===== config.mk =====
export PLATFORM = asap7
export DESIGN_NAME = sbox_sched
export DESIGN_NICKNAME = d
export VERILOG_FILES = /design/src/rtl/sbox_sched.sv
export SDC_FILE = /design/constraint.sdc
export NUM_CORES = 1
export LEC_CHECK = 0
export BUFFER_PORTS_ARGS = -buffer_cell BUFx2_ASAP7_75t_R
export CAP_MARGIN = 20
export CORE_MARGIN = 1.2
export CORE_UTILIZATION = 57
export CORNER = TC
export DETAILED_ROUTE_END_ITERATION = 10
export PLACE_DENSITY = 0.92
export SLEW_MARGIN = 15
export SYNTH_ARGS = -nofsm -noshare
export SYNTH_HDL_FRONTEND = slang
export SYNTH_SLANG_ARGS = --single-unit

===== constraint.sdc =====
# times in ps, capacitances in fF
create_clock -name clk -period 360 [get_ports clk]
set_clock_uncertainty 15 [all_clocks]
set_input_delay 36 -clock clk [delete_from_list [all_inputs] [get_ports clk]]
set_output_delay 36 -clock clk [all_outputs]
set_load 2 [all_outputs]

===== src/rtl/sbox_sched.sv =====
// rtl/sbox_sched.sv - time-multiplexes one shared S-box bank across the eight 6-bit groups of a round value
// Issues eight lookups on a registered bank port and assembles the 32-bit result nibble by nibble.
module sbox_sched #(
   parameter int LUT_LAT = 0
) (
   input  logic        clk,
   input  logic        rst,
   input  logic        in_valid,
   output logic        in_ready,
   input  logic [1:48] din,
   output logic        out_valid,
   input  logic        out_ready,
   output logic [1:32] dout,
   output logic [2:0]  lut_sel,
   output logic [1:6]  lut_in,
   input  logic [1:4]  lut_out,
   output logic        busy
);

   typedef enum logic [1:0] {IDLE, LOOK, DONE} state_e;

   state_e      state_q;
   logic [1:48] hold_q;
   logic [2:0]  iss_q;
   logic [2:0]  cap_q;
   logic        iss_done_q;
   logic        pres_q;
   logic [1:32] dout_q;
   logic        out_valid_q;
   logic [2:0]  sel_q;
   logic [1:6]  lin_q;

   logic        cap_en;
   logic [5:0]  hold_base;
   logic [5:0]  dout_base;

   assign hold_base = ({3'b000, iss_q} * 6'd6) + 6'd1;
   assign dout_base = {1'b0, cap_q, 2'b00} + 6'd1;

   // pres_q marks a cycle in which a fresh lookup sits on the bank port;
   // a registered bank delivers its result one cycle later still.
   generate
      if (LUT_LAT == 1) begin : g_reg_bank
         logic pres2_q;
         always_ff @(posedge clk or posedge rst) begin
            if (rst) pres2_q <= 1'b0;
            else     pres2_q <= pres_q;
         end
         assign cap_en = pres2_q;
      end else begin : g_comb_bank
         assign cap_en = pres_q;
      end
   endgenerate

   always_ff @(posedge clk or posedge rst) begin
      if (rst) begin
         state_q     <= IDLE;
         hold_q      <= '0;
         iss_q       <= '0;
         cap_q       <= '0;
         iss_done_q  <= 1'b0;
         pres_q      <= 1'b0;
         dout_q      <= '0;
         out_valid_q <= 1'b0;
         sel_q       <= '0;
         lin_q       <= '0;
      end else begin
         pres_q <= 1'b0;
         case (state_q)
            IDLE: begin
               if (in_valid) begin
                  // Index 0 is issued straight from din so the first lookup lands the cycle after accept.
                  hold_q     <= din;
                  sel_q      <= 3'd0;
                  lin_q      <= din[1:6];
                  pres_q     <= 1'b1;
                  iss_q      <= 3'd1;
                  cap_q      <= 3'd0;
                  iss_done_q <= 1'b0;
                  state_q    <= LOOK;
               end
            end
            LOOK: begin
               if (!iss_done_q) begin
                  sel_q  <= iss_q;
                  lin_q  <= hold_q[hold_base +: 6];
                  pres_q <= 1'b1;
                  iss_q  <= iss_q + 3'd1;
                  if (iss_q == 3'd7) iss_done_q <= 1'b1;
               end
               if (cap_en) begin
                  dout_q[dout_base +: 4] <= lut_out;
                  cap_q <= cap_q + 3'd1;
                  if (cap_q == 3'd7) begin
                     state_q     <= DONE;
                     out_valid_q <= 1'b1;
                  end
               end
            end
            DONE: begin
               if (out_ready) begin
                  out_valid_q <= 1'b0;
                  state_q     <= IDLE;
               end
            end
            default: state_q <= IDLE;
         endcase
      end
   end

   assign in_ready  = (state_q == IDLE);
   assign busy      = (state_q != IDLE);
   assign out_valid = out_valid_q;
   assign dout      = dout_q;
   assign lut_sel   = sel_q;
   assign lut_in    = lin_q;

endmodule


==> Word-level counts from Yosys, hierarchy flattened <==
Cells that the tools add are included.
{ "classes": {"n_addsub": 5, "mul": 1, "eq_ne": 9, "shifts": 3, "mux": 28, "bitwise_logic": 2, "n_reduce_logical": 11} }
{ "ops": {"columns": ["cell", "count"], "rows": [
  ["$shiftx A48 B7 Y50", 1],
  ["$shift A34 B8 Y32 const A", 1],
  ["$shiftx A34 B8 Y32", 1],
  ["$bwmux W32", 1],
  ["$pmux W3 S2", 3],
  ["$mux W3", 5],
  ["$not A6 Y7", 2],
  ["$mux W6", 2],
  ["$pmux W6 S2", 1],
  ["$ne A2 B2 Y1 const B", 5],
  ["$mux W1", 8],
  ["$mux W2", 4],
  ["$neg A7 Y8", 1],
  ["$reduce_and A4 Y1", 2],
  ["$add A3 B1 Y3 const B", 2],
  ["$add A5 B1 Y6 const B", 1],
  ["$add A6 B1 Y6 const B", 1],
  ["$eq A3 B3 Y1 const B", 2],
  ["$pmux W1 S2", 3],
  ["$pmux W2 S3", 1],
  ["$reduce_and A2 Y1", 3],
  ["$reduce_and A3 Y1", 2],
  ["$reduce_bool A2 Y1", 3],
  ["$mul A3 B2 Y5 const B", 1],
  ["3 further kinds", 3]
]} }
{ "totals": {"register_bits": 100, "word_cells": 69} }

==> Logic depth before layout (Yosys ltp) <==
Gate-level depths: netlist of run 1.
{ "logic_depth": {"word_depth": 6, "depth_mapped": 8, "mapped_depth_nobuf": 6} }

==> Least setup slack after synthesis of run 1 <==
No wires, ideal clock.
{ "synth_path": {"path_type": "register -> register", "startpoint": "register state_q[1]", "endpoint": "register out_valid_q (netlist: out_valid)", "setup_time_ps": 27.6, "arrival_ps": 242.5, "required_ps": 317.4, "setup_slack_ps": 74.9, "path_stages_with_launch": 8, "path_buffers": 2, "period_less_slack_ps": 285.1, "cell_sequence": "DFFASRHQNx1 > BUFx6f > INVx2 > OR3x1 > OR4x1 > BUFx3 > AO22x1 > OAI21x1"} }
{ "synth_via": {"elab_chain_cells": 3, "elab_cells_between_ends": 8, "classes_between": "eq/ne: 5; mux: 1; reduce/logical: 2"} }
{ "synth_rtl": {"columns": ["element", "line", "source"], "rows": [
  ["start, declared", "22", "state_e state_q;"],
  ["start signal, assigned", "57", "state_q <= IDLE;"],
  ["start signal, assigned", "80", "state_q <= LOOK;"],
  ["start signal, assigned", "95", "state_q <= DONE;"],
  ["$eq A2 B1 Y1 or $eq A2 B2 Y1 (tied branches)", "69", "case (state_q)"],
  ["$ne A2 B2 Y1 (no line) or $reduce_bool A2 Y1 (tied branches)", null, null],
  ["$reduce_and A4 Y1 (no line)", null, null],
  ["end signal, assigned", "64", "out_valid_q <= 1'b0;"],
  ["end signal, assigned", "96", "out_valid_q <= 1'b1;"],
  ["end signal, assigned", "102", "out_valid_q <= 1'b0;"],
  ["end, declared", "29", "logic out_valid_q;"]
]} }
Several ways; a longest one is shown, not always the timed one.
A chain may end at the register's enable or synchronous reset.

==> Worst setup path after layout of run 1 <==
Ends and elaborated chain as after synthesis.

==> impl_metrics.env, run 1 <==
export IMPL_r2r_setup_slack_ps=48
export IMPL_status="complete, no violations"
export IMPL_portBuffers=99
export IMPL_grt_pass1_vias=5703
export IMPL_place_hpwl_mm=1.15
export IMPL_static_leakage_power_uw=0.0647
export IMPL_drt_wirelength_per_cell_um=1.86
export IMPL_hold_path_depth=3
export IMPL_layout_filler_cells=600
export IMPL_period_share=0.866
export IMPL_rsz0062_at_grt="no"
export IMPL_die_w_um=14.0
export IMPL_initial_utilization=0.590
export IMPL_dpl_cell_area_um2=89.1
export IMPL_worstMarginPinSlew_ps=178
export IMPL_cap_violations=0
export IMPL_tritoncts="done"
export IMPL_synth_cells=544
export IMPL_max_freq_ghz=3.21
export IMPL_vdd_drop_max_uv=6440
export IMPL_grt_pass1_wl_mm=2.69
export IMPL_dieArea_um2=197
export IMPL_finalWeightedCongestion=0.562
export IMPL_wl_mm=1.68
export IMPL_clk_pin_slew_ps=29
export IMPL_gr_usage_all_layers=0.105
export IMPL_r2r_cells=6
export IMPL_synth_area_leaders="DFFASRHQNx1 (49%), OA21x2 (11%), NAND2x1 (8.9%)"
export IMPL_first_iter_violations=151
export IMPL_synth_top_area_frac=0.490
export IMPL_p_per_area_nw_per_um2=19400
export IMPL_syn_cell_area_um2=77.3
export IMPL_worstSkewPairLatency_ps=67
export IMPL_setup_slack_ps=48.2
export IMPL_path_class="reg -> reg"
export IMPL_htree_levels=3
export IMPL_grt_max_degree=80
export IMPL_synthDistinctLibCells=29
export IMPL_seq_area_um2=37.9
export IMPL_via_per_inst=6.62
export IMPL_max_stage_delay_ps=75
export IMPL_cts_made_buffers=9
export IMPL_num_rows=42
export IMPL_hold_end="dout[6]$_DFFE_PP0P_"
export IMPL_fp_dieH_um=14.0
export IMPL_grt_overflow_total=0
export IMPL_yosys_warnings=1
export IMPL_drc_errors=0
export IMPL_slew_violations=0
export IMPL_via_count=5974
export IMPL_hold_path_class="in -> reg"
export IMPL_synth_ff_type="DFFASRHQNx1"
export IMPL_hold_viol=0
export IMPL_setup_viol=0
export IMPL_cts_buffer_depth=2
export IMPL_layout_drive_gt1_share=0.442
export IMPL_antenna_cells=0
export IMPL_nets=870
export IMPL_worst_r2r_endpoint="out_valid$_DFFE_PP0P_"
export IMPL_arrival_ps=350
export IMPL_crit_slowest_cell="OR4x1"
export IMPL_synthArstFlopShare=1.00
export IMPL_r2r_start="state_q[1]$_DFFE_PP0P_"
export IMPL_fin_tns_setup_ps=0
export IMPL_firstDrtPassIters=4
export IMPL_ys_top_cells_by_count="DFFASRHQNx1 (100), OA21x2 (80), NAND2x1 (79)"
export IMPL_post_place_ws_ps=65.1
export IMPL_core_area_um2=131
export IMPL_syn_avg_cell_area_um2=0.142
export IMPL_critical_path_peak_fanout=10
export IMPL_design_area_um2=97.4
export IMPL_endpoint_kind="flip-flop"
export IMPL_cts_sinks=100
export IMPL_yosysMostFrequentCell="DFFASRHQNx1"
export IMPL_min_from="lut_out[2]"
export IMPL_fin_crit_ps=312
export IMPL_slew_headroom=0.443
export IMPL_worstPathCellList="INVx2, OR3x1, OR4x1, AO22x1, OAI21x1, BUFx2"
export IMPL_synth_seq_cells=100
export IMPL_synth_area_leader_cell="DFFASRHQNx1"
export IMPL_io_pins=100
export IMPL_root_buffer="BUFx4"
export IMPL_multi_input_area_um2=32.8
export IMPL_yosysSeqAreaShare=0.490
export IMPL_cp_required_ps=399
export IMPL_area_growth_pct=25.9
export IMPL_startpoint_type="flip-flop"
export IMPL_cts_resized=0
export IMPL_detail_route_antenna_nets=0
## flip-flops by register name (all words and copies together) (netlist names)
name,cells
lut_in,6
lut_sel,3
state_q,2
cap_q,3
dout,32
iss_q,3
out_valid,1
iss_done_q,1
hold_q,48
cap_en,1
## per-stage QoR
step	utilization	power (uW)	hold slack [ps]	cells
3_3_place_gp	0.680	1660	35.9	797
6_report	0.743	1890	3.92	903
3_5_place_dp	0.680	1690	36.7	797
2_1_floorplan	-	1540	17.7	643
5_1_grt	0.743	1950	0.323	903
4_1_cts	0.741	1880	1.04	899
## cell usage in the layout, fill, tap and decap left out, types with 3 or more instances in the layout
cell type	synthesis	final
BUFx2	27	189
OA21x2	80	80
OR4x1	8	8
OAI21x1	4	4
OR2x2	24	24
AOI21x1	5	5
INVx1	74	73
AO221x1	3	3
AND3x1	7	7
NAND2x1	79	79
AO22x1	3	3
NOR2x1	15	15
BUFx3	8	8
AND4x1	3	3
AND2x2	7	7
OAI22x1	4	4
AOI221x1	4	4
OA211x2	29	29
INVx3	0	4
DFFASRHQNx1	100	100
OR3x1	12	12
AO21x1	31	31
TIEHIx1	1	100
AO32x1	5	5
BUFx4	0	9
## worst max path at each step
stage | from | end | slack (ps) | cells past startpoint
final | state_q[1]$_DFFE_PP0P_ | out_valid$_DFFE_PP0P_ | 48 | 6
after global routing | state_q[1]$_DFFE_PP0P_ | out_valid$_DFFE_PP0P_ | 43 | 6
after CTS | state_q[1]$_DFFE_PP0P_ | out_valid$_DFFE_PP0P_ | 51 | 6
after detailed placement | state_q[1]$_DFFE_PP0P_ | iss_q[1]$_DFFE_PP0P_ | 65 | 6
after global placement | state_q[1]$_DFFE_PP0P_ | iss_q[1]$_DFFE_PP0P_ | 71 | 6
after floorplan | rst | cap_en$_DFF_PP0_ | 44 | 1
## where the power goes
group	internal (uW)	switching (uW)	leakage (uW)
combinational	515	489	0.0441
clock	74.6	112	0.00212
sequential	571	127	0.0185
total	1160	727	0.0647
## worst max-delay path: cells and delay by family, from the launching register on
kind                   cells  cell delay (ps)
AO/OA/AOI/OAI              2               53
flip-flops                 1               68
buffers and inverters      2               37
AND/OR/NAND/NOR            2              125
## per-layer routing
layer	up-vias	GRT usage	wire length, um
M1	2237	-	-
M2	3224	0.216	529
M3	457	0.233	900
M4	56	0.0268	187
M5	0	0.0335	62
M6	0	0	0
M7	-	0	0
## cell families after synthesis
kind of cell,count (synthesis),share of synthesized area
buf+inv,115,0.0854
flops,100,0.490
simple gates,157,0.183
other cells,1,0.000566
compound gates,171,0.241
## area by class of cell
| cell class | count | area share |
|---|---|---|
| well taps | 84 | 0.0252 |
| clock buffers | 11 | 0.0136 |
| repair buffers | 199 | 0.152 |
| multi-input cells | 328 | 0.336 |
| clock inverters | 5 | 0.00404 |
| tie cells | 100 | 0.0449 |
| flip-flops and latches | 100 | 0.389 |
| inverters | 76 | 0.0347 |
## what timing repair did
item                                    4_1_cts  5_1_grt
endpoints found under the setup margin        0        0
hold buffers                                 86        4
hold endpoints to repair                    123        4
setup buffers                                 0        0
No activity file was read; power rests on OpenSTA's default activity.
==> run 2: changes to the inputs <==
--- a/config.mk
+++ b/config.mk
@@ -8,10 +8,10 @@
 export BUFFER_PORTS_ARGS = -buffer_cell BUFx2_ASAP7_75t_R
 export CAP_MARGIN = 20
 export CORE_MARGIN = 1.2
-export CORE_UTILIZATION = 57
+export CORE_UTILIZATION = 44
 export CORNER = TC
 export DETAILED_ROUTE_END_ITERATION = 10
-export PLACE_DENSITY = 0.92
+export PLACE_DENSITY = 0.76
 export SLEW_MARGIN = 15
 export SYNTH_ARGS = -nofsm -noshare
 export SYNTH_HDL_FRONTEND = slang
==> run 2 against run 1 <==
Against the previous run: non-clock buffer count rose by 23; via count rose by 0.89%; power fell by 0.27%; critical path depth fell by 1; die area rose by 24%.
==> impl_metrics.env, run 2 (synthesized netlist as in run 1, its figures left out) <==
export IMPL_max_freq_ghz=3.01
export IMPL_static_leakage_power_uw=0.0662
export IMPL_area_growth_pct=29.0
export IMPL_root_buffer="BUFx4"
export IMPL_layout_drive_gt1_share=0.457
export IMPL_place_hpwl_mm=1.15
export IMPL_worstSkewPairLatency_ps=69
export IMPL_use_m4=0.0241
export IMPL_cts_buffer_depth=2
export IMPL_setup_viol=0
export IMPL_period_share=0.921
export IMPL_initial_utilization=0.453
export IMPL_drc_errors=0
export IMPL_tritoncts="done"
export IMPL_top_usage_layer="M2"
export IMPL_path_class="reg -> reg"
export IMPL_drt_wirelength_per_cell_um=1.78
export IMPL_critPathTopFamily="simple AND/OR/NAND/NOR gates"
export IMPL_num_rows=48
export IMPL_grt_pass1_wl_mm=2.66
export IMPL_finalWeightedCongestion=0.566
export IMPL_fin_hold_ws_ps=2.82
export IMPL_cp_required_ps=399
export IMPL_dp_cells=809
export IMPL_core_area_um2=171
export IMPL_cap_violations=0
export IMPL_htree_levels=3
export IMPL_m2_usage=0.184
export IMPL_via_count=6027
export IMPL_hold_path_class="in -> reg"
export IMPL_via_per_inst=6.43
export IMPL_wl_mm=1.67
export IMPL_critical_path_peak_fanout=10
export IMPL_rsz0062_at_grt="no"
export IMPL_grt_max_degree=80
export IMPL_io_pins=100
export IMPL_top_register="hold_q"
export IMPL_worstPathCellList="OR3x1, OR4x1, AO22x1, OAI21x1, BUFx2"
export IMPL_max_stage_delay_ps=92
export IMPL_hold_viol=0
export IMPL_dieArea_um2=245
export IMPL_vdd_drop_max_uv=5230
export IMPL_first_iter_violations=178
export IMPL_slew_headroom=0.471
export IMPL_clk_pin_slew_ps=33
export IMPL_grtUsagem3=0.174
export IMPL_final_cell_mix="BUFx2 (212), DFFASRHQNx1 (100), TIEHIx1 (100), OA21x2 (80), NAND2x1 (79)"
export IMPL_crit_slowest_cell="DFFASRHQNx1"
export IMPL_antenna_cells=0
export IMPL_portBuffers=99
export IMPL_firstDrtPassIters=4
export IMPL_die_w_um=15.7
export IMPL_endpoint_kind="flip-flop"
export IMPL_crit_buf_inv=1
export IMPL_gr_usage_all_layers=0.0831
export IMPL_fp_dieH_um=15.7
export IMPL_worstMarginPinSlew_ps=169
export IMPL_arrival_ps=371
export IMPL_grt_pass1_vias=5509
export IMPL_r2r_setup_slack_ps=28
export IMPL_cts_sinks=100
export IMPL_cts_resized=0
export IMPL_p_per_area_nw_per_um2=18900
export IMPL_stdcell_count=938
export IMPL_startpoint_type="flip-flop"
export IMPL_detail_route_antenna_nets=0
export IMPL_largest_reg_flops=48
export IMPL_total_power_uw=1880
export IMPL_final_common_cell="BUFx2"
export IMPL_grt_overflow_total=0
export IMPL_nets=893
export IMPL_slew_violations=0
export IMPL_fin_tns_setup_ps=0
export IMPL_status="complete, no violations"
export IMPL_fin_crit_ps=332
export IMPL_cts_made_buffers=9
## run 2: report_power, final
group	internal, uW	leakage, uW	switching [uW]
Clock	57.7	0.00195	125
Sequential	570	0.0185	127
Combinational	519	0.0458	484
## run 2: path summary, 6_finish.rpt
kind / cells past startpoint / end / start
setup / recovery: 5 / out_valid$_DFFE_PP0P_ / state_q[0]$_DFFE_PP0P_
hold / removal: 4 / hold_q[42]$_DFFE_PP0P_ / din[42]
setup reg to reg: 5 / out_valid$_DFFE_PP0P_ / state_q[0]$_DFFE_PP0P_
hold reg to reg: 2 / lut_sel[1]$_DFFE_PP0P_ / lut_sel[1]$_DFFE_PP0P_
max in group asynchronous: 5 / dout[27]$_DFFE_PP0P_ / rst
min in group asynchronous: 4 / hold_q[3]$_DFFE_PP0P_ / rst
## run 2: what timing repair did
item | CTS | global route
endpoints found under the setup margin | 0 | 0
hold buffers | 92 | 21
setup buffers | 0 | 0
hold endpoints to repair | 135 | 40
## run 2: layout make-up
type | instances | area [um2]
Clock buffer | 9 | 0.919
Clock inverter | 7 | 1.12
Fill cell | 927 | 71.0
Inverter | 76 | 3.38
Multi-Input combinational cell | 328 | 32.8
Sequential cell | 100 | 37.9
Tap cell | 96 | 2.80
Tie cell | 100 | 4.37
Timing Repair Buffer | 222 | 16.5
## run 2: per-layer routing
| layer | up-vias | wire, um |
|---|---|---|
| M2 | 3285 | 585 |
| M5 | 0 | 56 |
| M3 | 401 | 862 |
| M6 | 0 | 0 |
| M1 | 2283 | - |
| M4 | 58 | 171 |
| M7 | - | 0 |
## run 2: through the flow
stage          worst slack [ps]  area (um2)   util
6_report                   28.3        99.8  0.584
5_1_grt                    19.0        99.8  0.584
4_1_cts                    29.0        98.2  0.575
3_5_place_dp               47.6        89.5  0.524
3_3_place_gp               51.0        89.5  0.524
2_1_floorplan              43.7        81.6      -
## run 2: worst min-delay path, delay by kind of cell
family                 cells  cell delay [ps]
AOI/OAI and AO/OA          1               22
buffers and inverters      3               49
==> run 3: changes to the inputs <==
--- a/config.mk
+++ b/config.mk
@@ -5,6 +5,7 @@
 export SDC_FILE = /design/constraint.sdc
 export NUM_CORES = 1
 export LEC_CHECK = 0
+export ABC_AREA = 1
 export BUFFER_PORTS_ARGS = -buffer_cell BUFx2_ASAP7_75t_R
 export CAP_MARGIN = 20
 export CORE_MARGIN = 1.2
==> run 3 against run 2 <==
Against the previous run: setup slack better by 2.5 ps; routed wire length grew 9.1%; via count up 5.4%; synthesized cell count increased by 14%; combinational power up 28%; critical path depth up 2; sequential cell count did not move; non-clock buffer count rose by 15; critical path type unchanged.
==> impl_metrics.env, run 3 <==
export IMPL_final_cell_mix="BUFx2 (223), DFFASRHQNx1 (100), TIEHIx1 (100), AO21x1 (97), INVx1 (85)"
export IMPL_startpoint_type="flip-flop"
export IMPL_portBuffers=99
export IMPL_layout_filler_cells=974
export IMPL_grt_max_degree=65
export IMPL_htree_levels=3
export IMPL_fin_tns_setup_ps=0
export IMPL_nets=985
export IMPL_yosysMostFrequentCell="DFFASRHQNx1"
export IMPL_endpoint_kind="flip-flop"
export IMPL_largest_reg_flops=48
export IMPL_synth_cells=618
export IMPL_clk_pin_slew_ps=32
export IMPL_synth_area_leaders="DFFASRHQNx1 (46%), AO21x1 (10%), NOR2x1 (8.7%)"
export IMPL_slew_violations=0
export IMPL_synth_compound_area_frac=0.226
export IMPL_cts_made_buffers=9
export IMPL_r2r_start="iss_q[1]$_DFFE_PP0P_"
export IMPL_post_cts_setup_buffer_count=0
export IMPL_synth_top_area_frac=0.461
export IMPL_grt_overflow_total=0
export IMPL_place_hpwl_mm=1.26
export IMPL_root_buffer="BUFx4"
export IMPL_cts_resized=0
export IMPL_synth_ff_type="DFFASRHQNx1"
export IMPL_cp_required_ps=396
export IMPL_drt_wirelength_per_cell_um=1.77
export IMPL_cts_buffer_depth=2
export IMPL_grt_pass1_vias=5682
export IMPL_final_common_cell="BUFx2"
export IMPL_hold_path_class="in -> reg"
export IMPL_p_per_area_nw_per_um2=20100
export IMPL_syn_cell_area_um2=82.3
export IMPL_finalWeightedCongestion=0.610
export IMPL_num_rows=50
export IMPL_dp_cells=894
export IMPL_hold_end="hold_q[47]$_DFFE_PP0P_"
export IMPL_synthArstFlopShare=1.00
export IMPL_core_area_um2=184
export IMPL_layout_drive_gt1_share=0.319
export IMPL_min_from="din[47]"
export IMPL_vdd_drop_max_uv=5510
export IMPL_tritoncts="done"
export IMPL_fin_crit_ps=329
export IMPL_worstMarginPinSlew_ps=120
export IMPL_dieArea_um2=258
export IMPL_hold_path_depth=4
export IMPL_die_w_um=16.1
export IMPL_max_freq_ghz=3.04
export IMPL_r2r_setup_slack_ps=31
export IMPL_antenna_cells=0
export IMPL_wl_mm=1.83
export IMPL_area_growth_pct=29.2
export IMPL_hold_viol=0
export IMPL_synthDistinctLibCells=32
export IMPL_postCtsHoldBufs=116
export IMPL_slew_headroom=0.626
export IMPL_synth_comb_area_leader="compound AO/OA/AOI/OAI gates"
export IMPL_yosys_warnings=1
export IMPL_r2r_cells=7
export IMPL_period_share=0.914
export IMPL_top_register="hold_q"
export IMPL_path_class="reg -> reg"
export IMPL_setup_viol=0
export IMPL_cap_violations=0
export IMPL_ys_top_cells_by_count="DFFASRHQNx1 (100), AO21x1 (97), INVx1 (86)"
export IMPL_grt_pass1_wl_mm=2.87
export IMPL_status="complete, no violations"
export IMPL_worst_r2r_endpoint="lut_in[5]$_DFFE_PP0P_"
export IMPL_critical_path_peak_fanout=13
export IMPL_synth_xor_area_frac=0.00815
export IMPL_rsz0062_at_grt="no"
export IMPL_fp_dieH_um=16.1
export IMPL_io_pins=100
export IMPL_arrival_ps=365
export IMPL_via_count=6352
export IMPL_gr_usage_all_layers=0.0857
export IMPL_static_leakage_power_uw=0.0692
export IMPL_synthAdderAreaFrac=0
export IMPL_synth_seq_cells=100
export IMPL_fin_hold_ws_ps=4.59
export IMPL_syn_avg_cell_area_um2=0.133
export IMPL_cts_sinks=100
export IMPL_drc_errors=0
export IMPL_synthSimpleGateAreaFrac=0.216
export IMPL_detail_route_antenna_nets=0
export IMPL_firstDrtPassIters=4
export IMPL_worstSkewPairLatency_ps=68
export IMPL_first_iter_violations=177
export IMPL_initial_utilization=0.448
export IMPL_stdcell_count=1034
export IMPL_synth_area_leader_cell="DFFASRHQNx1"
export IMPL_via_per_inst=6.14
export IMPL_yosysSeqAreaShare=0.461
[run 3: cell count changes after synthesis, moves of 9 or more]
cell / delta
NOR2x1: +67
AO21x1: +66
OA21x2: -65
OAI21x1: +34
AND3x1: +31
OA211x2: -28
NAND2x1: -23
OR2x2: -22
AOI21x1: +16
INVx1: +12
AND2x2: +9
[run 3: worst max-delay path, cell delays in order, from the launching register on]
cell and delay (ps):
DFFASRHQNx1 73, BUFx3 40, NOR2x2 30, XOR2x2 71
AOI211x1 27, OAI21x1 23, OAI21x1 13, AOI21x1 12
[run 3: stage by stage]
stage	setup slack (ps)	cell area (um2)	power, uW	util
floorplan	43.7	86.6	1750	-
global placement	40.7	95.1	1890	0.518
detailed placement	40.4	95.1	1900	0.518
CTS	34.6	106	2130	0.575
global route	24.6	106	2220	0.579
finish	30.8	106	2140	0.579
[run 3: logic make-up after synthesis]
kind of cell | count (synthesis)
xor gates and xnor gates | 4
buffers and inverters | 128
AOI/OAI and AO/OA | 183
and+or+nand+nor | 202
other | 1
DFF | 100
[run 3: area by class of cell]
type,count,area (um2),area share
clock buffer,11,1.33,0.0125
clock inverter,5,0.816,0.00768
inverter,92,4.18,0.0394
multi-input combinational,389,37.1,0.349
sequential,100,37.9,0.357
tap,100,2.92,0.0274
tie,100,4.37,0.0411
timing repair buffer,237,17.7,0.167
[run 3: metal layers]
layer	vias to the layer above	track usage	wire length [um]
M1	2487	-	-
M2	3452	0.200	719
M3	365	0.172	896
M4	48	0.0213	156
M5	0	0.0248	54
M6	0	0	0
M7	-	0	0
[run 3: worst max-delay path by stage]
stage	startpoint	endpoint	slack [ps]	cells after the start
after floorplan	rst	cap_en$_DFF_PP0_	44	1
after global placement	iss_q[1]$_DFFE_PP0P_	lut_in[5]$_DFFE_PP0P_	41	7
after detailed placement	iss_q[1]$_DFFE_PP0P_	lut_in[5]$_DFFE_PP0P_	40	7
after CTS	iss_q[1]$_DFFE_PP0P_	lut_in[5]$_DFFE_PP0P_	35	7
after global routing	iss_q[1]$_DFFE_PP0P_	lut_in[5]$_DFFE_PP0P_	25	7
final	iss_q[1]$_DFFE_PP0P_	lut_in[5]$_DFFE_PP0P_	31	7
[run 3: where the power goes]
part | switching [uW] | total (uW) | internal [uW] | leakage (uW)
Sequential | 112 | 652 | 540 | 0.0171
Clock | 124 | 203 | 79.2 | 0.00248
Combinational | 737 | 1280 | 544 | 0.0497
Total | 973 | 2140 | 1160 | 0.0692
